Note: the PDK is modified. The flow below ran on IHP SG13G2 with a modified .lib file, in which the cells' delays, pin capacitances and power were randomly rescaled. The results are therefore not those of the original IHP SG13G2. The other PDK files (.lef, .gds, wire RC) are unchanged.

$ cat src/rtl/alarm_annunciator.sv
// alarm_annunciator: debounces the decoder ALARM line and latches the event.
// While latched it drives a blinking siren and a steady lamp until the event is
// acknowledged and the condition clears. It then holds off before re-arming.
// Qualified events are counted and the count saturates at 255.
module alarm_annunciator #(
  parameter int DEBOUNCE   = 4,
  parameter int BLINK_HALF = 8,
  parameter int HOLDOFF    = 16
) (
  input  logic       CLK,
  input  logic       RESET_N,
  input  logic       ALARM,
  input  logic       ARM,
  input  logic       ACK,
  output logic       SIREN,
  output logic       LAMP,
  output logic       LATCHED,
  output logic [7:0] EVENT_CNT
);

  typedef enum logic [2:0] {
    S_DISARMED, S_IDLE, S_QUALIFY, S_SOUNDING, S_ACKED, S_HOLDOFF
  } state_t;

  // Terminal counts: each counter hits its *_LAST value on the cycle that ends its phase.
  localparam logic [7:0] DEB_LAST = 8'(DEBOUNCE - 1);
  localparam logic [7:0] BL_LAST  = 8'(BLINK_HALF - 1);
  localparam logic [7:0] HO_LAST  = 8'(HOLDOFF - 1);

  state_t     state;
  logic [7:0] qcnt, bcnt, hcnt;

  // Single-process FSM; outputs are registered and updated on each transition.
  always_ff @(posedge CLK or negedge RESET_N) begin
    if (!RESET_N) begin
      state     <= S_DISARMED;
      qcnt      <= '0;
      bcnt      <= '0;
      hcnt      <= '0;
      SIREN     <= 1'b0;
      LAMP      <= 1'b0;
      LATCHED   <= 1'b0;
      EVENT_CNT <= '0;
    end else begin
      case (state)
        S_DISARMED: if (ARM) state <= S_IDLE;
        S_IDLE: begin
          if (!ARM) state <= S_DISARMED;
          else if (ALARM) begin
            state <= S_QUALIFY;
            qcnt  <= 8'd1;
          end
        end
        S_QUALIFY: begin
          if (!ARM) begin
            // Disarm wins over a pending qualification; nothing is counted.
            state <= S_DISARMED;
            qcnt  <= '0;
          end else if (!ALARM) begin
            state <= S_IDLE;
            qcnt  <= '0;
          end else if (qcnt == DEB_LAST) begin
            state   <= S_SOUNDING;
            qcnt    <= '0;
            bcnt    <= '0;
            SIREN   <= 1'b1;
            LAMP    <= 1'b1;
            LATCHED <= 1'b1;
            if (EVENT_CNT != 8'hFF) EVENT_CNT <= EVENT_CNT + 8'd1;
          end else qcnt <= qcnt + 8'd1;
        end
        S_SOUNDING: begin
          // ARM is deliberately not examined: a latched event cannot be disarmed away.
          if (ACK) begin
            state <= S_ACKED;
            SIREN <= 1'b0;
            bcnt  <= '0;
          end else if (bcnt == BL_LAST) begin
            bcnt  <= '0;
            SIREN <= ~SIREN;
          end else bcnt <= bcnt + 8'd1;
        end
        S_ACKED: begin
          if (!ALARM) begin
            state   <= S_HOLDOFF;
            hcnt    <= '0;
            LAMP    <= 1'b0;
            LATCHED <= 1'b0;
          end
        end
        S_HOLDOFF: begin
          if (hcnt == HO_LAST) begin
            hcnt  <= '0;
            state <= ARM ? S_IDLE : S_DISARMED;
          end else hcnt <= hcnt + 8'd1;
        end
        default: state <= S_DISARMED;
      endcase
    end
  end

endmodule

$ cat config.mk
export PLATFORM = ihp-sg13g2
export DESIGN_NAME = alarm_annunciator
export DESIGN_NICKNAME = d
export VERILOG_FILES = /design/src/rtl/alarm_annunciator.sv
export SDC_FILE = /design/constraint.sdc
export NUM_CORES = 1
export LEC_CHECK = 0
export ABC_AREA = 1
export BUFFER_PORTS_ARGS = -buffer_cell sg13g2_buf_1
export CAP_MARGIN = 25
export CORE_MARGIN = 35
export CORE_UTILIZATION = 43
export CTS_CLUSTER_SIZE = 5
export DETAILED_ROUTE_END_ITERATION = 16
export GPL_ROUTABILITY_DRIVEN = 0
export LIB_FILES = /design/modified/sg13g2_stdcell_typ_1p20V_25C.lib
export PLACE_DENSITY = 0.59
export RECOVER_POWER = 100
export SLEW_MARGIN = 15
export SYNTH_ARGS = -nofsm -noshare
export SYNTH_HDL_FRONTEND = slang
export SYNTH_SLANG_ARGS = --single-unit
export TNS_END_PERCENT = 100
$ cat constraint.sdc
create_clock -name CLK -period 2.45 [get_ports CLK]
set_clock_uncertainty 0.2 [all_clocks]
set_input_delay 0.49 -clock CLK [delete_from_list [all_inputs] [get_ports CLK]]
set_output_delay 0.49 -clock CLK [all_outputs]
set_load 0.01 [all_outputs]
$ cat ihp-sg13g2_excerpts/config.mk
# Some lines of ihp-sg13g2/config.mk
# The design's config.mk overrides what is set with ?=.
export DONT_USE_CELLS += \
sg13g2_lgcp_1 \
sg13g2_sighold \
sg13g2_slgcp_1 \
sg13g2_dfrbp_2
export IO_PLACER_V ?= Metal2
export IO_PLACER_H ?= Metal3
export MIN_ROUTING_LAYER    ?= Metal2
export MAX_ROUTING_LAYER    ?= Metal5
$ cat ihp-sg13g2_excerpts/tech.lef
# Some lines of ihp-sg13g2/lef/sg13g2_tech.lef
LAYER Metal1
  TYPE ROUTING ;
  DIRECTION HORIZONTAL ;
  PITCH 0.42 ;
  WIDTH 0.16 ;
END Metal1
LAYER Metal2
  TYPE ROUTING ;
  DIRECTION VERTICAL ;
  PITCH 0.48 ;
  WIDTH 0.20 ;
END Metal2
LAYER Metal3
  TYPE ROUTING ;
  DIRECTION HORIZONTAL ;
  PITCH 0.42 ;
  WIDTH 0.20 ;
END Metal3
LAYER Metal4
  TYPE ROUTING ;
  DIRECTION VERTICAL ;
  PITCH 0.48 ;
  WIDTH 0.20 ;
END Metal4
LAYER Metal5
  TYPE ROUTING ;
  DIRECTION HORIZONTAL ;
  PITCH 0.42 ;
  WIDTH 0.20 ;
END Metal5
# Some lines of ihp-sg13g2/lef/sg13g2_stdcell.lef
SITE CoreSite
  CLASS CORE ;
  SIZE 0.48 BY 3.78 ;
END CoreSite
$ cat ihp-sg13g2_excerpts/setRC.tcl
# Some lines of ihp-sg13g2/setRC.tcl
# kohm/um and pF/um, for estimates until the routed wires are extracted.
set_layer_rc -layer Metal2 -resistance 2.53519E-03 -capacitance 1.69121E-04
set_layer_rc -layer Metal3 -resistance 1.54329E-03 -capacitance 1.82832E-04
set_layer_rc -layer Metal4 -resistance 6.31424E-04 -capacitance 1.66454E-04
set_layer_rc -layer Metal5 -resistance 6.84051E-04 -capacitance 8.57431E-05
set_wire_rc -signal -resistance 2.07259E-03 -capacitance 1.73072E-04
set_wire_rc -clock -resistance 2.48603E-03 -capacitance 1.44812E-04
$ cat ihp-sg13g2_excerpts/modified/cells.lib
/* modified .lib: these are not the original PDK's values */
/* An excerpt, not the whole library; the values are the modified ones that the flow read. Cells:
   for some kinds of gate, the type with the most total area after synthesis of the first run. Some
   cells of the worst setup path after layout of the first run are included. Some of that path's
   arcs have their delay table, with only the index points near the path's slews and loads. Of an
   arc's conditions, only those that set its delay on the path are kept. Further tables are
   examples, with their first few index points only. Other cells, attributes and tables are omitted.
   */
/* /design/modified/sg13g2_stdcell_typ_1p20V_25C.lib (modified) */
library (sg13g2_stdcell_typ_1p20V_25C) {
  delay_model : table_lookup;
  capacitive_load_unit (1,pf);
  leakage_power_unit : "1pW";
  time_unit : "1ns";
  voltage_unit : "1V";
  input_threshold_pct_fall : 50;
  input_threshold_pct_rise : 50;
  nom_voltage : 1.2;
  output_threshold_pct_fall : 50;
  output_threshold_pct_rise : 50;
  slew_lower_threshold_pct_fall : 20;
  slew_lower_threshold_pct_rise : 20;
  slew_upper_threshold_pct_fall : 80;
  slew_upper_threshold_pct_rise : 80;
  power_lut_template (POWER_7x7ds1) {
    variable_1 : input_transition_time;
    variable_2 : total_output_net_capacitance;
  }
  lu_table_template (TIMING_DELAY_7x7ds1) {
    variable_1 : input_net_transition;
    variable_2 : total_output_net_capacitance;
  }
  power_lut_template (passive_POWER_7x1ds1) {
    variable_1 : input_transition_time;
  }
  cell (sg13g2_a21oi_1) {
    area : 9.072;
    cell_leakage_power : 97.3055;
    pin (Y) {
      direction : "output";
      function : "!((A1*A2)+B1)";
      timing () {
        related_pin : "A1";
        timing_sense : negative_unate;
        timing_type : combinational;
        cell_rise (TIMING_DELAY_7x7ds1) {
          index_1 ("0.0186, 0.0966, 0.174");
          index_2 ("0.001, 0.0234, 0.039");
          values ( \
            "0.0511321, 0.194786, 0.292922", \
            "0.0791861, 0.230167, 0.328765", \
            "0.0945429, 0.259913, 0.359765" \
          );
        }
      }
      internal_power () {
        related_pin : "B1";
        rise_power (POWER_7x7ds1) {
          index_1 ("0.0186, 0.0966, 0.174");
          index_2 ("0.001, 0.0234");
          values ( \
            "0.00171973, 0.00206285", \
            "0.00167415, 0.00187201", \
            "0.00179224, 0.00181331" \
          );
        }
      }
    }
    pin (A1) {
      direction : "input";
      capacitance : 0.00259197;
    }
    pin (A2) {
      direction : "input";
      capacitance : 0.00262256;
    }
    pin (B1) {
      direction : "input";
      capacitance : 0.00247533;
    }
  }
  cell (sg13g2_and2_1) {
    area : 9.072;
    cell_leakage_power : 118.345;
    pin (X) {
      direction : "output";
      function : "(A*B)";
      timing () {
        related_pin : "A";
        timing_sense : positive_unate;
        timing_type : combinational;
        cell_rise (TIMING_DELAY_7x7ds1) {
          index_1 ("0.0186, 0.0966");
          index_2 ("0.001, 0.0234, 0.039");
          values ( \
            "0.0941424, 0.191816, 0.253875", \
            "0.139852, 0.238908, 0.300858" \
          );
        }
      }
    }
    pin (A) {
      direction : "input";
      capacitance : 0.00269511;
    }
    pin (B) {
      direction : "input";
      capacitance : 0.00268829;
    }
  }
  cell (sg13g2_buf_1) {
    area : 7.2576;
    cell_leakage_power : 150.031;
    pin (X) {
      direction : "output";
      function : "A";
      timing () {
        related_pin : "A";
        timing_sense : positive_unate;
        timing_type : combinational;
        cell_rise (TIMING_DELAY_7x7ds1) {
          index_1 ("0.0186, 0.0966, 0.174");
          index_2 ("0.001, 0.0234, 0.039");
          values ( \
            "0.0790244, 0.183351, 0.252637", \
            "0.131929, 0.237273, 0.306671", \
            "0.165023, 0.271539, 0.340805" \
          );
        }
      }
    }
    pin (A) {
      direction : "input";
      capacitance : 0.00192388;
    }
  }
  cell (sg13g2_dfrbpq_1) {
    area : 48.9888;
    cell_leakage_power : 387.992;
    pin (Q) {
      direction : "output";
      function : "IQ";
      timing () {
        related_pin : "CLK";
        timing_sense : non_unate;
        timing_type : rising_edge;
        cell_rise (TIMING_DELAY_7x7ds1) {
          index_1 ("0.0186, 0.0966");
          index_2 ("0.0234, 0.039, 0.0648");
          values ( \
            "0.345627, 0.4132, 0.525318", \
            "0.405135, 0.472889, 0.584448" \
          );
        }
      }
    }
    pin (CLK) {
      direction : "input";
      capacitance : 0.00246502;
      internal_power () {
        rise_power (passive_POWER_7x1ds1) {
          index_1 ("0.0186, 0.0966, 0.174");
          values ( \
            "0.00950025, 0.00916803, 0.00919073" \
          );
        }
      }
    }
    pin (D) {
      direction : "input";
      capacitance : 0.00126346;
    }
    pin (RESET_B) {
      direction : "input";
      capacitance : 0.00452713;
    }
    ff (IQ,IQN) {
      clear : "RESET_B'";
      clocked_on : "CLK";
      next_state : "D";
    }
  }
  cell (sg13g2_inv_1) {
    area : 5.4432;
    cell_leakage_power : 71.1936;
    pin (Y) {
      direction : "output";
      function : "!(A)";
      timing () {
        related_pin : "A";
        timing_sense : negative_unate;
        timing_type : combinational;
        cell_rise (TIMING_DELAY_7x7ds1) {
          index_1 ("0.0966, 0.174, 0.3294");
          index_2 ("0.001, 0.0234");
          values ( \
            "0.0521818, 0.166866", \
            "0.0647917, 0.210949", \
            "0.0804995, 0.279144" \
          );
        }
      }
      internal_power () {
        related_pin : "A";
        rise_power (POWER_7x7ds1) {
          index_1 ("0.0186, 0.0966");
          index_2 ("0.001, 0.0234");
          values ( \
            "0.00101731, 0.0013082", \
            "0.00101701, 0.00114627" \
          );
        }
      }
    }
    pin (A) {
      direction : "input";
      capacitance : 0.00329757;
    }
  }
  cell (sg13g2_nand2_1) {
    area : 7.2576;
    cell_leakage_power : 109.682;
    pin (Y) {
      direction : "output";
      function : "!(A*B)";
      timing () {
        related_pin : "A";
        timing_sense : negative_unate;
        timing_type : combinational;
        cell_fall (TIMING_DELAY_7x7ds1) {
          index_1 ("0.174, 0.3294, 0.6408");
          index_2 ("0.001, 0.0234, 0.039");
          values ( \
            "0.111156, 0.340025, 0.456621", \
            "0.140834, 0.434592, 0.571375", \
            "0.182922, 0.574135, 0.748662" \
          );
        }
      }
    }
    pin (A) {
      direction : "input";
      capacitance : 0.0024819;
    }
    pin (B) {
      direction : "input";
      capacitance : 0.00256118;
    }
  }
  cell (sg13g2_nand2_2) {
    area : 10.8864;
    pin (Y) {
      direction : "output";
      function : "!(A*B)";
      timing () {
        related_pin : "B";
        timing_sense : negative_unate;
        timing_type : combinational;
        cell_fall (TIMING_DELAY_7x7ds1) {
          index_1 ("0.0966, 0.174, 0.3294");
          index_2 ("0.001, 0.0468");
          values ( \
            "0.0969308, 0.287559", \
            "0.119527, 0.340878", \
            "0.14777, 0.428417" \
          );
        }
      }
    }
    pin (A) {
      direction : "input";
      capacitance : 0.00480879;
    }
    pin (B) {
      direction : "input";
      capacitance : 0.00491329;
    }
  }
  cell (sg13g2_nand3b_1) {
    area : 12.7008;
    pin (Y) {
      direction : "output";
      function : "!(!A_N*B*C)";
      timing () {
        related_pin : "B";
        timing_sense : negative_unate;
        timing_type : combinational;
        cell_fall (TIMING_DELAY_7x7ds1) {
          index_1 ("0.174, 0.3294");
          index_2 ("0.001, 0.0234");
          values ( \
            "0.165647, 0.434398", \
            "0.204975, 0.525117" \
          );
        }
      }
    }
    pin (A_N) {
      direction : "input";
      capacitance : 0.0019114;
    }
    pin (B) {
      direction : "input";
      capacitance : 0.00255686;
    }
    pin (C) {
      direction : "input";
      capacitance : 0.00257126;
    }
  }
  cell (sg13g2_nor2_1) {
    area : 7.2576;
    cell_leakage_power : 58.8757;
    pin (Y) {
      direction : "output";
      function : "!(A+B)";
    }
    pin (A) {
      direction : "input";
      capacitance : 0.00364882;
    }
    pin (B) {
      direction : "input";
      capacitance : 0.00350287;
    }
  }
  cell (sg13g2_nor2_2) {
    area : 10.8864;
    pin (Y) {
      direction : "output";
      function : "!(A+B)";
      timing () {
        related_pin : "B";
        timing_sense : negative_unate;
        timing_type : combinational;
        cell_rise (TIMING_DELAY_7x7ds1) {
          index_1 ("0.174, 0.3294");
          index_2 ("0.001, 0.0234, 0.039");
          values ( \
            "0.100055, 0.260197, 0.342004", \
            "0.123636, 0.330045, 0.429366" \
          );
        }
      }
    }
    pin (A) {
      direction : "input";
      capacitance : 0.00696398;
    }
    pin (B) {
      direction : "input";
      capacitance : 0.00672518;
    }
  }
  cell (sg13g2_o21ai_1) {
    area : 9.072;
    cell_leakage_power : 181.095;
    pin (Y) {
      direction : "output";
      function : "!((A1+A2)*B1)";
      timing () {
        related_pin : "B1";
        timing_sense : negative_unate;
        timing_type : combinational;
        when : "(!A1 * A2)";
        cell_rise (TIMING_DELAY_7x7ds1) {
          index_1 ("0.0186, 0.0966, 0.174");
          index_2 ("0.001, 0.0234");
          values ( \
            "0.0429865, 0.170335", \
            "0.0819869, 0.2415", \
            "0.10252, 0.300858" \
          );
        }
      }
    }
    pin (A1) {
      direction : "input";
      capacitance : 0.00300068;
    }
    pin (A2) {
      direction : "input";
      capacitance : 0.00297313;
    }
    pin (B1) {
      direction : "input";
      capacitance : 0.00285657;
    }
  }
  cell (sg13g2_or2_1) {
    area : 9.072;
    cell_leakage_power : 104.554;
    pin (X) {
      direction : "output";
      function : "(A+B)";
      timing () {
        related_pin : "A";
        timing_sense : positive_unate;
        timing_type : combinational;
        cell_rise (TIMING_DELAY_7x7ds1) {
          index_1 ("0.0186, 0.0966, 0.174");
          index_2 ("0.001, 0.0234, 0.039");
          values ( \
            "0.0631307, 0.137022, 0.185667", \
            "0.104754, 0.179231, 0.227936", \
            "0.131597, 0.207048, 0.255706" \
          );
        }
      }
    }
    pin (A) {
      direction : "input";
      capacitance : 0.00219719;
    }
    pin (B) {
      direction : "input";
      capacitance : 0.00204444;
    }
  }
  cell (sg13g2_xnor2_1) {
    area : 14.5152;
    cell_leakage_power : 167.5;
    pin (Y) {
      direction : "output";
      function : "!(A^B)";
      timing () {
        related_pin : "A";
        timing_sense : non_unate;
        timing_type : combinational;
        cell_rise (TIMING_DELAY_7x7ds1) {
          index_1 ("0.0186, 0.0966, 0.174");
          index_2 ("0.001, 0.0234, 0.039");
          values ( \
            "0.0614676, 0.210649, 0.312272", \
            "0.0925897, 0.246999, 0.349033", \
            "0.111923, 0.278395, 0.381311" \
          );
        }
      }
    }
    pin (A) {
      direction : "input";
      capacitance : 0.00567801;
    }
    pin (B) {
      direction : "input";
      capacitance : 0.00513919;
    }
  }
}
(results with the modified .lib)
# Yosys cells after proc, flatten, opt, wreduce, memory -nomap -nowiden
# Index checks and enable logic that the tools add are counted.
[op_classes]
add_sub_neg = 4
eq_ne = 21
mux = 34
bitwise = 1
reduce_logical = 12
[ops]
columns = ["operator", "n"]
rows = [
  ["$mux 8", 12],
  ["$pmux 8 s2", 3],
  ["$add 8x1->8 const B", 4],
  ["$mux 3", 9],
  ["$ne 2x2->1 const B", 9],
  ["$pmux 3 s6", 1],
  ["$reduce_and 5->1", 3],
  ["$eq 8x2->1 const B", 1],
  ["$eq 8x3->1 const B", 1],
  ["$eq 8x4->1 const B", 1],
  ["$ne 8x8->1 const B", 1],
  ["$reduce_bool 2->1", 4],
  ["$mux 1", 7],
  ["$eq 3x2->1 const B", 2],
  ["$eq 3x3->1 const B", 2],
  ["$ne 3x3->1 const B", 2],
  ["$reduce_and 6->1", 1],
  ["$ne 4x4->1 const B", 1],
  ["$pmux 1 s2", 2],
  ["$reduce_and 4->1", 1],
  ["$eq 3x1->1 const B", 1],
  ["$logic_not 3->1", 1],
  ["$reduce_and 3->1", 1],
  ["$reduce_and 2->1", 1],
  ["$not 1->1", 1],
]
[word_totals]
regBits = 37
input_bits = 5
output_inout_bits = 11

# Logic depth before layout (Yosys ltp)
# Gate-level depths: netlist of the first run.
[logic_depth]
depth_word = 5
mapped_depth = 10
depth_no_buf = 10

# Least setup slack after synthesis of the first run
# Ideal clock, no wire load.
[synth_path]
path_type = "input-to-reg"
from = "input ALARM"
to = "register EVENT_CNT[0]"
setup_ns = 0.201
arrival_ns = 1.458
path_slack_ns = 0.591
stages = 7
n_path_buf = 1
path_cell_list = "nand2_1 -> or3_1 -> buf_4 -> nor2_2 -> inv_2 -> a21oi_2 -> xor2_1"
[synth_via]
elab_chain_len = 1
[synth_lines]
columns = ["element", "line_no", "source"]
rows = [
  ["start, declared", "12", "input logic ALARM,"],
  ["$reduce_and 5->1 (no line)", "--", ""],
  ["end signal, assigned", "69", "if (EVENT_CNT != 8'hFF) EVENT_CNT <= EVENT_CNT + 8'd1;"],
  ["end, declared", "18", "output logic [7:0] EVENT_CNT"],
]
# Every way passes these cells.
# A chain may end at the register's enable or synchronous reset.

# Worst setup path in the final report of the first run
[layout_path]
from = "register state[1]"
to = "register bcnt[4]"
[layout_via]
elab_chain_len = 3
[layout_lines]
columns = ["element", "line_no", "source"]
rows = [
  ["start, declared", "30", "state_t state;"],
  ["start signal, assigned", "94", "state <= ARM ? S_IDLE : S_DISARMED;"],
  ["$eq 3x2->1", "45", "case (state)"],
  ["$ne 2x2->1 (no line) or $reduce_bool 2->1 (tied branches)", "--", ""],
  ["$reduce_and 4->1 (no line)", "--", ""],
  ["end signal, assigned", "81", "end else bcnt <= bcnt + 8'd1;"],
  ["end, declared", "31", "logic [7:0] qcnt, bcnt, hcnt;"],
]
# Parallel ways exist; a longest one is shown, timed or not.

# Cells and area after synthesis of the first run, for the excerpt's cell types
[synth_cell_usage]
columns = ["cell_type", "n", "total_area_um2"]
rows = [
  ["dfrbpq_1", 37, 1812.6],
  ["a21oi_1", 48, 435.5],
  ["inv_1", 58, 315.7],
  ["nand2_1", 33, 239.5],
  ["nor2_1", 26, 188.7],
  ["xnor2_1", 10, 145.2],
  ["o21ai_1", 8, 72.6],
  ["nand2_2", 5, 54.4],
  ["or2_1", 5, 45.4],
  ["nor2_2", 3, 32.7],
  ["buf_1", 3, 21.8],
  ["and2_1", 2, 18.1],
  ["nand3b_1", 1, 12.7],
  ["other types (12)", 35, 382.5],
  ["total", 274, 3777.2],
]

# Slew, load and delay along the final worst setup path of the first run
# Extracted parasitics: loads include the wires, and delays are computed at the effective capacitance, not at the whole load.
[layout_path_start]
path_type = "reg-to-reg"
launch_clk_at_ns = 0.3732
[layout_path_arcs]
columns = ["cell_type", "pins", "edges", "wire_delay_in_ns", "input_slew_ns", "load_cap_pF", "arc_delay_ns"]
rows = [
  ["dfrbpq_1", "CLK -> Q", "rise -> rise", 0.0000, 0.0620, 0.0285, 0.4008],
  ["nand2_2", "B -> Y", "rise -> fall", 0.0004, 0.1894, 0.0278, 0.2551],
  ["nor2_2", "B -> Y", "fall -> rise", 0.0002, 0.1879, 0.0164, 0.2150],
  ["nand2_1", "A -> Y", "rise -> fall", 0.0001, 0.1784, 0.0205, 0.3126],
  ["inv_1", "A -> Y", "fall -> rise", 0.0004, 0.2650, 0.0220, 0.2397],
  ["nand3b_1", "B -> Y", "rise -> fall", 0.0001, 0.2072, 0.0033, 0.2029],
  ["o21ai_1", "B1 -> Y", "fall -> rise", 0.0000, 0.1285, 0.0018, 0.0968],
]
[layout_capture]
arrival_ns = 2.0972
required_time_ns = 2.4042
path_slack_ns = 0.3069

(results with the modified .lib)
==> results of run 1 <==
power by group:
group	internal [mW]	switching [mW]	total, mW
Combinational	0.160	0.320	0.480
Clock	0.139	0.129	0.269
Sequential	0.905	0.112	1.02
synthesized netlist by cell type (2+ instances only):
cell type	count	area share (%)
a21oi_1	48	12
a22oi_1	9	2.6
and2_1	2	0.48
buf_1	3	0.58
dfrbpq_1	37	48
inv_1	58	8.4
nand2_1	33	6.3
nand2_2	5	1.4
nand3_1	8	1.9
nand4_1	3	0.86
nor2_1	26	5.0
nor2_2	3	0.86
nor3_1	4	0.96
o21ai_1	8	1.9
or2_1	5	1.2
xnor2_1	10	3.8
xor2_1	4	1.5
worst max-delay path, cell delays in order, from the launching register on:
cell	delay, ns
dfrbpq_1	0.40
nand2_2	0.26
nor2_2	0.22
nand2_1	0.31
inv_1	0.24
nand3b_1	0.20
o21ai_1	0.10
cell usage in the layout, fill, tap and decap left out, drive strengths merged, types with 2 or more instances in the layout:
cell type	n
a21oi	49
a22oi	9
and2	2
buf	35
dfrbpq	37
inv	60
nand2	38
nand3	8
nand4	3
nor2	29
nor3	4
o21ai	8
or2	5
xnor2	10
xor2	4
layer usage:
layer | global-route usage, % | wire length [um]
Metal2 | 7.66 | 3060
Metal3 | 5.79 | 2910
Metal4 | 0 | 121
Metal5 | 0 | 0
cell type report:
type,count,share of cell area (%)
flip-flops and latches,37,44.6
clock buffers,12,3.88
multi-input cells,173,39.2
repair buffers,23,4.11
inverters,60,8.17
flip-flops by register name (all words and copies together) (netlist names):
signal	cells
EVENT_CNT	8
LATCHED	1
SIREN	1
bcnt	8
hcnt	8
qcnt	8
state	3
through the flow:
stage / setup slack (ns) / hold slack, ns / power, mW / utilization, %
3_3_place_gp: 0.228 / 0.208 / 1.51 / 46.0
2_1_floorplan: 0.591 / 0.189 / 1.36 / -
5_1_grt: 0.0916 / 0.269 / 1.90 / 47.9
4_1_cts: 0.301 / 0.244 / 1.79 / 47.9
6_report: 0.307 / 0.242 / 1.77 / 47.9
3_5_place_dp: 0.186 / 0.210 / 1.52 / 46.0
worst paths after layout:
check | endpoint | cells after the start
worst max-delay path | bcnt[4] | 6
worst min-delay path | hcnt[7] | 1
worst max register to register | bcnt[4] | 6
worst min register to register | hcnt[7] | 1
max in group asynchronous | state[0] | 2
min in group asynchronous | hcnt[7] | 1
logic make-up (layout without fill, tap and decap cells):
family                    after synthesis  after routing  synth area share [%]
xor gates and xnor gates               14             14                  5.38
AOI/OAI and AO/OA                      67             67                  16.8
DFF                                    37             37                  48.0
and+or+nand+nor                        92             92                  20.0
buffers and inverters                  64             95                  9.80
==> impl_metrics.toml, run 1 <==
[synthesis]
synth.avg_cell_area_sq_um = 13.8
ys_ff_latch = 37
syn-num-nets = 279
synth-main-ff-cell = "dfrbpq_1"
syn_area_sq_um = 3780
ys_warn_count = 1
ys_types = 25
postSynthCellCount = 274
ys_seq_area_share_pct = 48.0

[die]
floorplan.die.height_um = 164
rows = 24
core_area_sq_um = 8490
die_w_um = 164
start_util_pct = 44.5
io_pins = 16
nWellTaps = 0
die-area_sq_um = 26800

[grt]
grt_start_max_net_pins = 9
grt_pass1_vias = 1812
grt_antenna_before_repair = 0
grt_pass1_wl_mm = 10.1
gr-total-overflow = 0
track_usage_pct = 3.32

[layout]
finalNonFillerCells = 305
fill_cells = 524
fin_area_sq_um = 4060
area_delta_synth_final_pct = 7.59
n_antenna_cell = 0
seq_area_sq_um = 1810
multi_input_area_sq_um = 1590
drive_gt1_share_pct = 7.21
nNetsFinal = 309

[setup_path]
critPathMaxFanout = 6
startpoint_type = "flop"
r2r_setup_slack_ns = 0.31
startpoint = "state[1]"
critical_path_class = "reg -> reg"
critPathArrivalTime_ns = 2.10
cp.required_ns = 2.40
endpoint_kind = "flop"
reg2reg_from = "state[1]"

[timing]
post-route-min-period_ns = 2.14
tightest_slew_ns = 0.352
hold_viol_final = 0
rsz0062_at_grt = "no"
period_share_pct = 87.5
finalSetupViolations = 0
maxSlewViolCount = 0
slew_headroom_pct = 85.9
drv_fanout = 0
max_freq_mhz = 467
setup_tns_ns = 0

[placement]
placed_cells = 293
dpl_cell_area_sq_um = 3910
io_buffers = 15
place_hpwl_mm = 4.63

[clock_tree]
cts_buffers = 9
cts_tree = "built"
cts_resized = 0
clock_latency_ns = 0.38
cts.sink_count = 37
ctsHoldBuffers = 0
cts-htree-levels = 3
cts.clk_slew.worst_paths_ns = 0.07
cts_setup_buffers = 0
clock_path_buffers = 2
cts_root_buffer = "buf_4"

[drt]
routed_wl_mm = 6.09
ant_nets = 0
first_iter_violations = 72
wire_per_inst_um = 20.0
drcViolationCount = 0
vias_per_cell = 5.77
vias = 1761
drt_first_pass_iters = 4

[power_and_ir_drop]
peakVddDrop_uv = 3640
total_leakage_power_nw = 321
cellPowerDensity_nw_per_um2 = 434

[worst_hold_path]
hp-start = "hcnt[7]"
hold_path_class = "reg -> reg"

[job]
timing.max_cap.violations = 0

[run_status]
status = "complete, no violations"
No activity file was read; power rests on OpenSTA's default activity.
==> run 2, diff against run 1 <==
--- a/config.mk
+++ b/config.mk
@@ -10,12 +10,12 @@
 export CAP_MARGIN = 25
 export CORE_MARGIN = 35
 export CORE_UTILIZATION = 43
+export CTS_BUF_LIST = sg13g2_buf_8 sg13g2_buf_16
 export CTS_CLUSTER_SIZE = 5
 export DETAILED_ROUTE_END_ITERATION = 16
 export GPL_ROUTABILITY_DRIVEN = 0
 export LIB_FILES = /design/modified/sg13g2_stdcell_typ_1p20V_25C.lib
 export PLACE_DENSITY = 0.59
-export RECOVER_POWER = 100
 export SLEW_MARGIN = 15
 export SYNTH_ARGS = -nofsm -noshare
 export SYNTH_HDL_FRONTEND = slang
==> constraint.sdc (replaced) <==
create_clock -name CLK -period 2.6 [get_ports CLK]
set_clock_uncertainty 0.2 [all_clocks]
set_input_delay 0.52 -clock CLK [delete_from_list [all_inputs] [get_ports CLK]]
set_output_delay 0.52 -clock CLK [all_outputs]
set_load 0.01 [all_outputs]
(results with the modified .lib)
==> impl_metrics.toml, run 2 (synthesis results as in run 1) <==
[die]
io_pins = 16
nWellTaps = 0
die_w_um = 164
start_util_pct = 44.5
floorplan.die.height_um = 164
die-area_sq_um = 26800
rows = 24
core_area_sq_um = 8490

[timing]
max_freq_mhz = 476
maxSlewViolCount = 0
tightest_slew_ns = 0.328
setup_tns_ns = 0
hold_viol_final = 0
drv_fanout = 0
fin_ws_ns = 0.500
post-route-min-period_ns = 2.10
finalSetupViolations = 0
rsz0062_at_grt = "no"
period_share_pct = 80.8
slew_headroom_pct = 86.9

[setup_path]
critical_path_class = "reg -> reg"
critPathArrivalTime_ns = 2.00
endpoint_kind = "flop"
startpoint_type = "flop"
critPathMaxFanout = 7
cp.required_ns = 2.50

[clock_tree]
cts.sink_count = 37
cts_buffers = 9
cts_root_buffer = "buf_8"
clock_latency_ns = 0.28
cts_resized = 0
cts_setup_buffers = 0
ctsHoldBuffers = 0
cts_tree = "built"
cts.clk_slew.worst_paths_ns = 0.04
cts-htree-levels = 3
clock_path_buffers = 2

[layout]
nNetsFinal = 308
n_antenna_cell = 0
area_delta_synth_final_pct = 9.37
final_cell_mix = "inv_1, a21oi_1, dfrbpq_1, nand2_1, nor2_1"
drive_gt1_share_pct = 6.91
fin_util_pct = 48.7
final_common_cell = "inv_1"

[grt]
grt_start_max_net_pins = 9
grt_pass1_wl_mm = 9.90
gr-total-overflow = 0
grt_pass1_vias = 1748
track_usage_pct = 3.26
grt_antenna_before_repair = 0

[drt]
drcViolationCount = 0
vias_per_cell = 5.67
wire_per_inst_um = 19.8
routed_wl_mm = 6.01
vias = 1725
drt_first_pass_iters = 4
ant_nets = 0
first_iter_violations = 63

[placement]
place_hpwl_mm = 4.71
pre_cts_slack_ns = 0.302
io_buffers = 15

[job]
timing.max_cap.violations = 0

[run_status]
status = "complete, no violations"

[power_and_ir_drop]
peakVddDrop_uv = 4210
power.total_mw = 1.78
total_leakage_power_nw = 317
cellPowerDensity_nw_per_um2 = 430

[worst_hold_path]
hold_path_class = "reg -> reg"
[run 2: report_power, final]
group | internal, mW | switching (mW) | total (mW)
logic | 0.151 | 0.302 | 0.453
registers | 0.857 | 0.104 | 0.961
clock network | 0.226 | 0.138 | 0.365
total | 1.23 | 0.544 | 1.78
[run 2: worst paths after layout]
| check | startpoint | depth (start not counted) | slack, ns | end |
|---|---|---|---|---|
| hold reg to reg | qcnt[1] | 2 | 0.23 | qcnt[1] |
| setup reg to reg | state[0] | 7 | 0.50 | hcnt[5] |
| max in group asynchronous | RESET_N | 3 | 1.08 | hcnt[4] |
| setup / recovery | state[0] | 7 | 0.50 | hcnt[5] |
| min in group asynchronous | RESET_N | 1 | 0.62 | bcnt[7] |
| hold / removal | qcnt[1] | 2 | 0.23 | qcnt[1] |
[run 2: through the flow]
stage | instances | hold WS, ns | cell area (sq um)
6_report | 304 | 0.233 | 4130
5_1_grt | 304 | 0.264 | 4130
4_1_cts | 304 | 0.238 | 4130
3_5_place_dp | 292 | 0.219 | 3900
3_3_place_gp | 292 | 0.206 | 3900
2_1_floorplan | 274 | 0.189 | 3780
[run 2: critical path: stages (launching register included)]
cell and delay (ns):
dfrbpq_1 0.40, inv_1 0.23, a21oi_1 0.25, inv_1 0.19
nor2_1 0.21, nand3_1 0.23, nand3_1 0.14, inv_1 0.06
[run 2: layout make-up]
class	count	area [sq um]
clock buffer	9	212
clock inverter	3	16.3
fill	528	4360
inverter	60	334
multi-input combinational	173	1590
sequential	37	1810
timing repair buffer	22	161
[run 2: per-layer routing]
metal	wire length (um)	GRT usage, %
Metal3	2860	5.73
Metal5	0	0
Metal4	89	0
Metal2	3060	7.51
==> run 3, diff against run 2 <==
--- a/config.mk
+++ b/config.mk
@@ -15,7 +15,7 @@
 export DETAILED_ROUTE_END_ITERATION = 16
 export GPL_ROUTABILITY_DRIVEN = 0
 export LIB_FILES = /design/modified/sg13g2_stdcell_typ_1p20V_25C.lib
-export PLACE_DENSITY = 0.59
+export PLACE_DENSITY = 0.62
 export SLEW_MARGIN = 15
 export SYNTH_ARGS = -nofsm -noshare
 export SYNTH_HDL_FRONTEND = slang
==> constraint.sdc (replaced) <==
create_clock -name CLK -period 1.88 [get_ports CLK]
set_clock_uncertainty 0.2 [all_clocks]
set_input_delay 0.376 -clock CLK [delete_from_list [all_inputs] [get_ports CLK]]
set_output_delay 0.376 -clock CLK [all_outputs]
set_load 0.01 [all_outputs]
(results with the modified .lib)
==> impl_metrics.toml, run 3 (synthesis results as in run 1) <==
[job]
timing.max_cap.violations = 0

[layout]
drive_gt1_share_pct = 19.0
fill_cells = 482
final_common_cell = "buf_1"
area_delta_synth_final_pct = 24.4
n_antenna_cell = 0
nNetsFinal = 362
fin_area_sq_um = 4700
fin_util_pct = 55.4
multi_input_area_sq_um = 1720
seq_area_sq_um = 1830
final_cell_mix = "buf_1, inv_1, a21oi_1, dfrbpq_1, nand2_1"

[timing]
maxSlewViolCount = 0
tightest_slew_ns = 0.353
post-route-min-period_ns = 1.80
finalSetupViolations = 0
drv_fanout = 0
hold_slack_ns = 0.232
period_share_pct = 95.9
hold_viol_final = 0
slew_headroom_pct = 85.9
max_freq_mhz = 555
rsz0062_at_grt = "yes"

[clock_tree]
clock_path_buffers = 2
ctsHoldBuffers = 0
cts.clk_slew.worst_paths_ns = 0.04
cts.sink_count = 37
cts_root_buffer = "buf_8"
cts-htree-levels = 3
clock_latency_ns = 0.28
cts_buffers = 9
cts_tree = "built"

[power_and_ir_drop]
p_int_mw = 1.84
combPwrFrac_pct = 32.0
p_seq_share_pct = 49.0
total_leakage_power_nw = 292
cellPowerDensity_nw_per_um2 = 573
p_switching_mw = 0.857
switching_share_pct = 31.8
peakVddDrop_uv = 3580
clkPwrFrac_pct = 19.1

[grt]
grt_pass1_vias = 1906
grt_start_max_net_pins = 9
grt_antenna_before_repair = 0
grt_pass1_wl_mm = 10.5
gr-total-overflow = 0
track_usage_pct = 3.47

[die]
die-area_sq_um = 26800
floorplan.die.height_um = 164
start_util_pct = 44.5
nWellTaps = 0
core_area_sq_um = 8490
die_w_um = 164
io_pins = 16
rows = 24

[placement]
place_hpwl_mm = 4.85
io_buffers = 15
dpl_cell_area_sq_um = 4230

[setup_path]
cp.buffers_inverters = 2
critical_path_class = "reg -> reg"
endpoint_kind = "flop"
startpoint_type = "flop"
cp.required_ns = 1.76
critPathArrivalTime_ns = 1.69
slowest_stage = "dfrbpq_1"
worstPathCellList = "inv_2 > nand2_2 > nor2_2 > nand2_2 > nor2_2 > inv_2 > a21oi_2 > xor2_1"
critPathMaxFanout = 7
critPathTopFamily = "simple AND/OR/NAND/NOR gates"
critical_path.max_stage_delay_ns = 0.30

[drt]
first_iter_violations = 100
vias = 1923
vias_per_cell = 5.37
wire_per_inst_um = 18.4
drt_first_pass_iters = 4
drcViolationCount = 0
routed_wl_mm = 6.58
ant_nets = 0

[worst_hold_path]
hold_path_class = "reg -> reg"

[run_status]
status = "complete, no violations"
-- run 3: cell count changes in the layout (fill, tap and decap cells not counted), sizes merged --
cell,before,now
buf,31,85
-- run 3: metrics by stage --
| stage | cells | power, mW | setup TNS [ns] | setup WS [ns] |
|---|---|---|---|---|
| 2_1_floorplan | 274 | 1.77 | 0 | 0.0613 |
| 3_3_place_gp | 336 | 2.05 | -0.328 | -0.0582 |
| 3_5_place_dp | 336 | 2.05 | -0.448 | -0.0988 |
| 4_1_cts | 351 | 2.58 | 0 | 0.00598 |
| 5_1_grt | 358 | 2.89 | -0.314 | -0.0564 |
| 6_report | 358 | 2.70 | 0 | 0.0774 |
-- run 3: worst register-to-register path: stages (launching register included) --
cell	delay (ns)
dfrbpq_1	0.30
inv_2	0.07
nand2_2	0.09
nor2_2	0.13
nand2_2	0.18
nor2_2	0.19
inv_2	0.07
a21oi_2	0.21
xor2_1	0.16
-- run 3: layout make-up --
class / instances / share of cell area [%]
clock buffers: 9 / 4.52
clock inverters: 3 / 0.347
inverters: 60 / 7.33
multi-input cells: 173 / 36.5
flip-flops and latches: 37 / 38.8
repair buffers: 76 / 12.5
-- run 3: path summary, 6_finish.rpt --
check	start	slack, ns	depth (start not counted)	end
worst max-delay path	qcnt[2]	0.08	8	EVENT_CNT[0]
worst min-delay path	hcnt[7]	0.23	1	hcnt[7]
worst max register to register	qcnt[2]	0.08	8	EVENT_CNT[0]
worst min register to register	hcnt[7]	0.23	1	hcnt[7]
max in group asynchronous	RESET_N	0.58	2	qcnt[0]
min in group asynchronous	RESET_N	0.39	1	qcnt[7]
-- run 3: what timing repair did --
| item | in CTS | in global routing |
|---|---|---|
| resized for setup | 4 | 43 |
| pin swaps | 2 | 11 |
| endpoints found under the hold margin | 0 | 0 |
| setup buffers | 3 | 7 |
| endpoints found under the setup margin | 11 | 29 |
-- run 3: per-layer routing --
metal / track usage, % / wire length [um] / vias up
Metal4: 0 / 283 / 2
Metal1: - / - / 1072
Metal3: 5.84 / 2940 / 53
Metal5: 0 / 8 / -
Metal2: 8.28 / 3340 / 796
-- run 3: power groups by stage --
stage,registers [mW],logic [mW],clock network [mW]
final,1.32,0.862,0.514
after CTS,1.31,0.751,0.526
after global routing,1.34,0.985,0.560
after global placement,1.32,0.728,0
after detailed placement,1.32,0.732,0
after floorplan,1.32,0.444,0
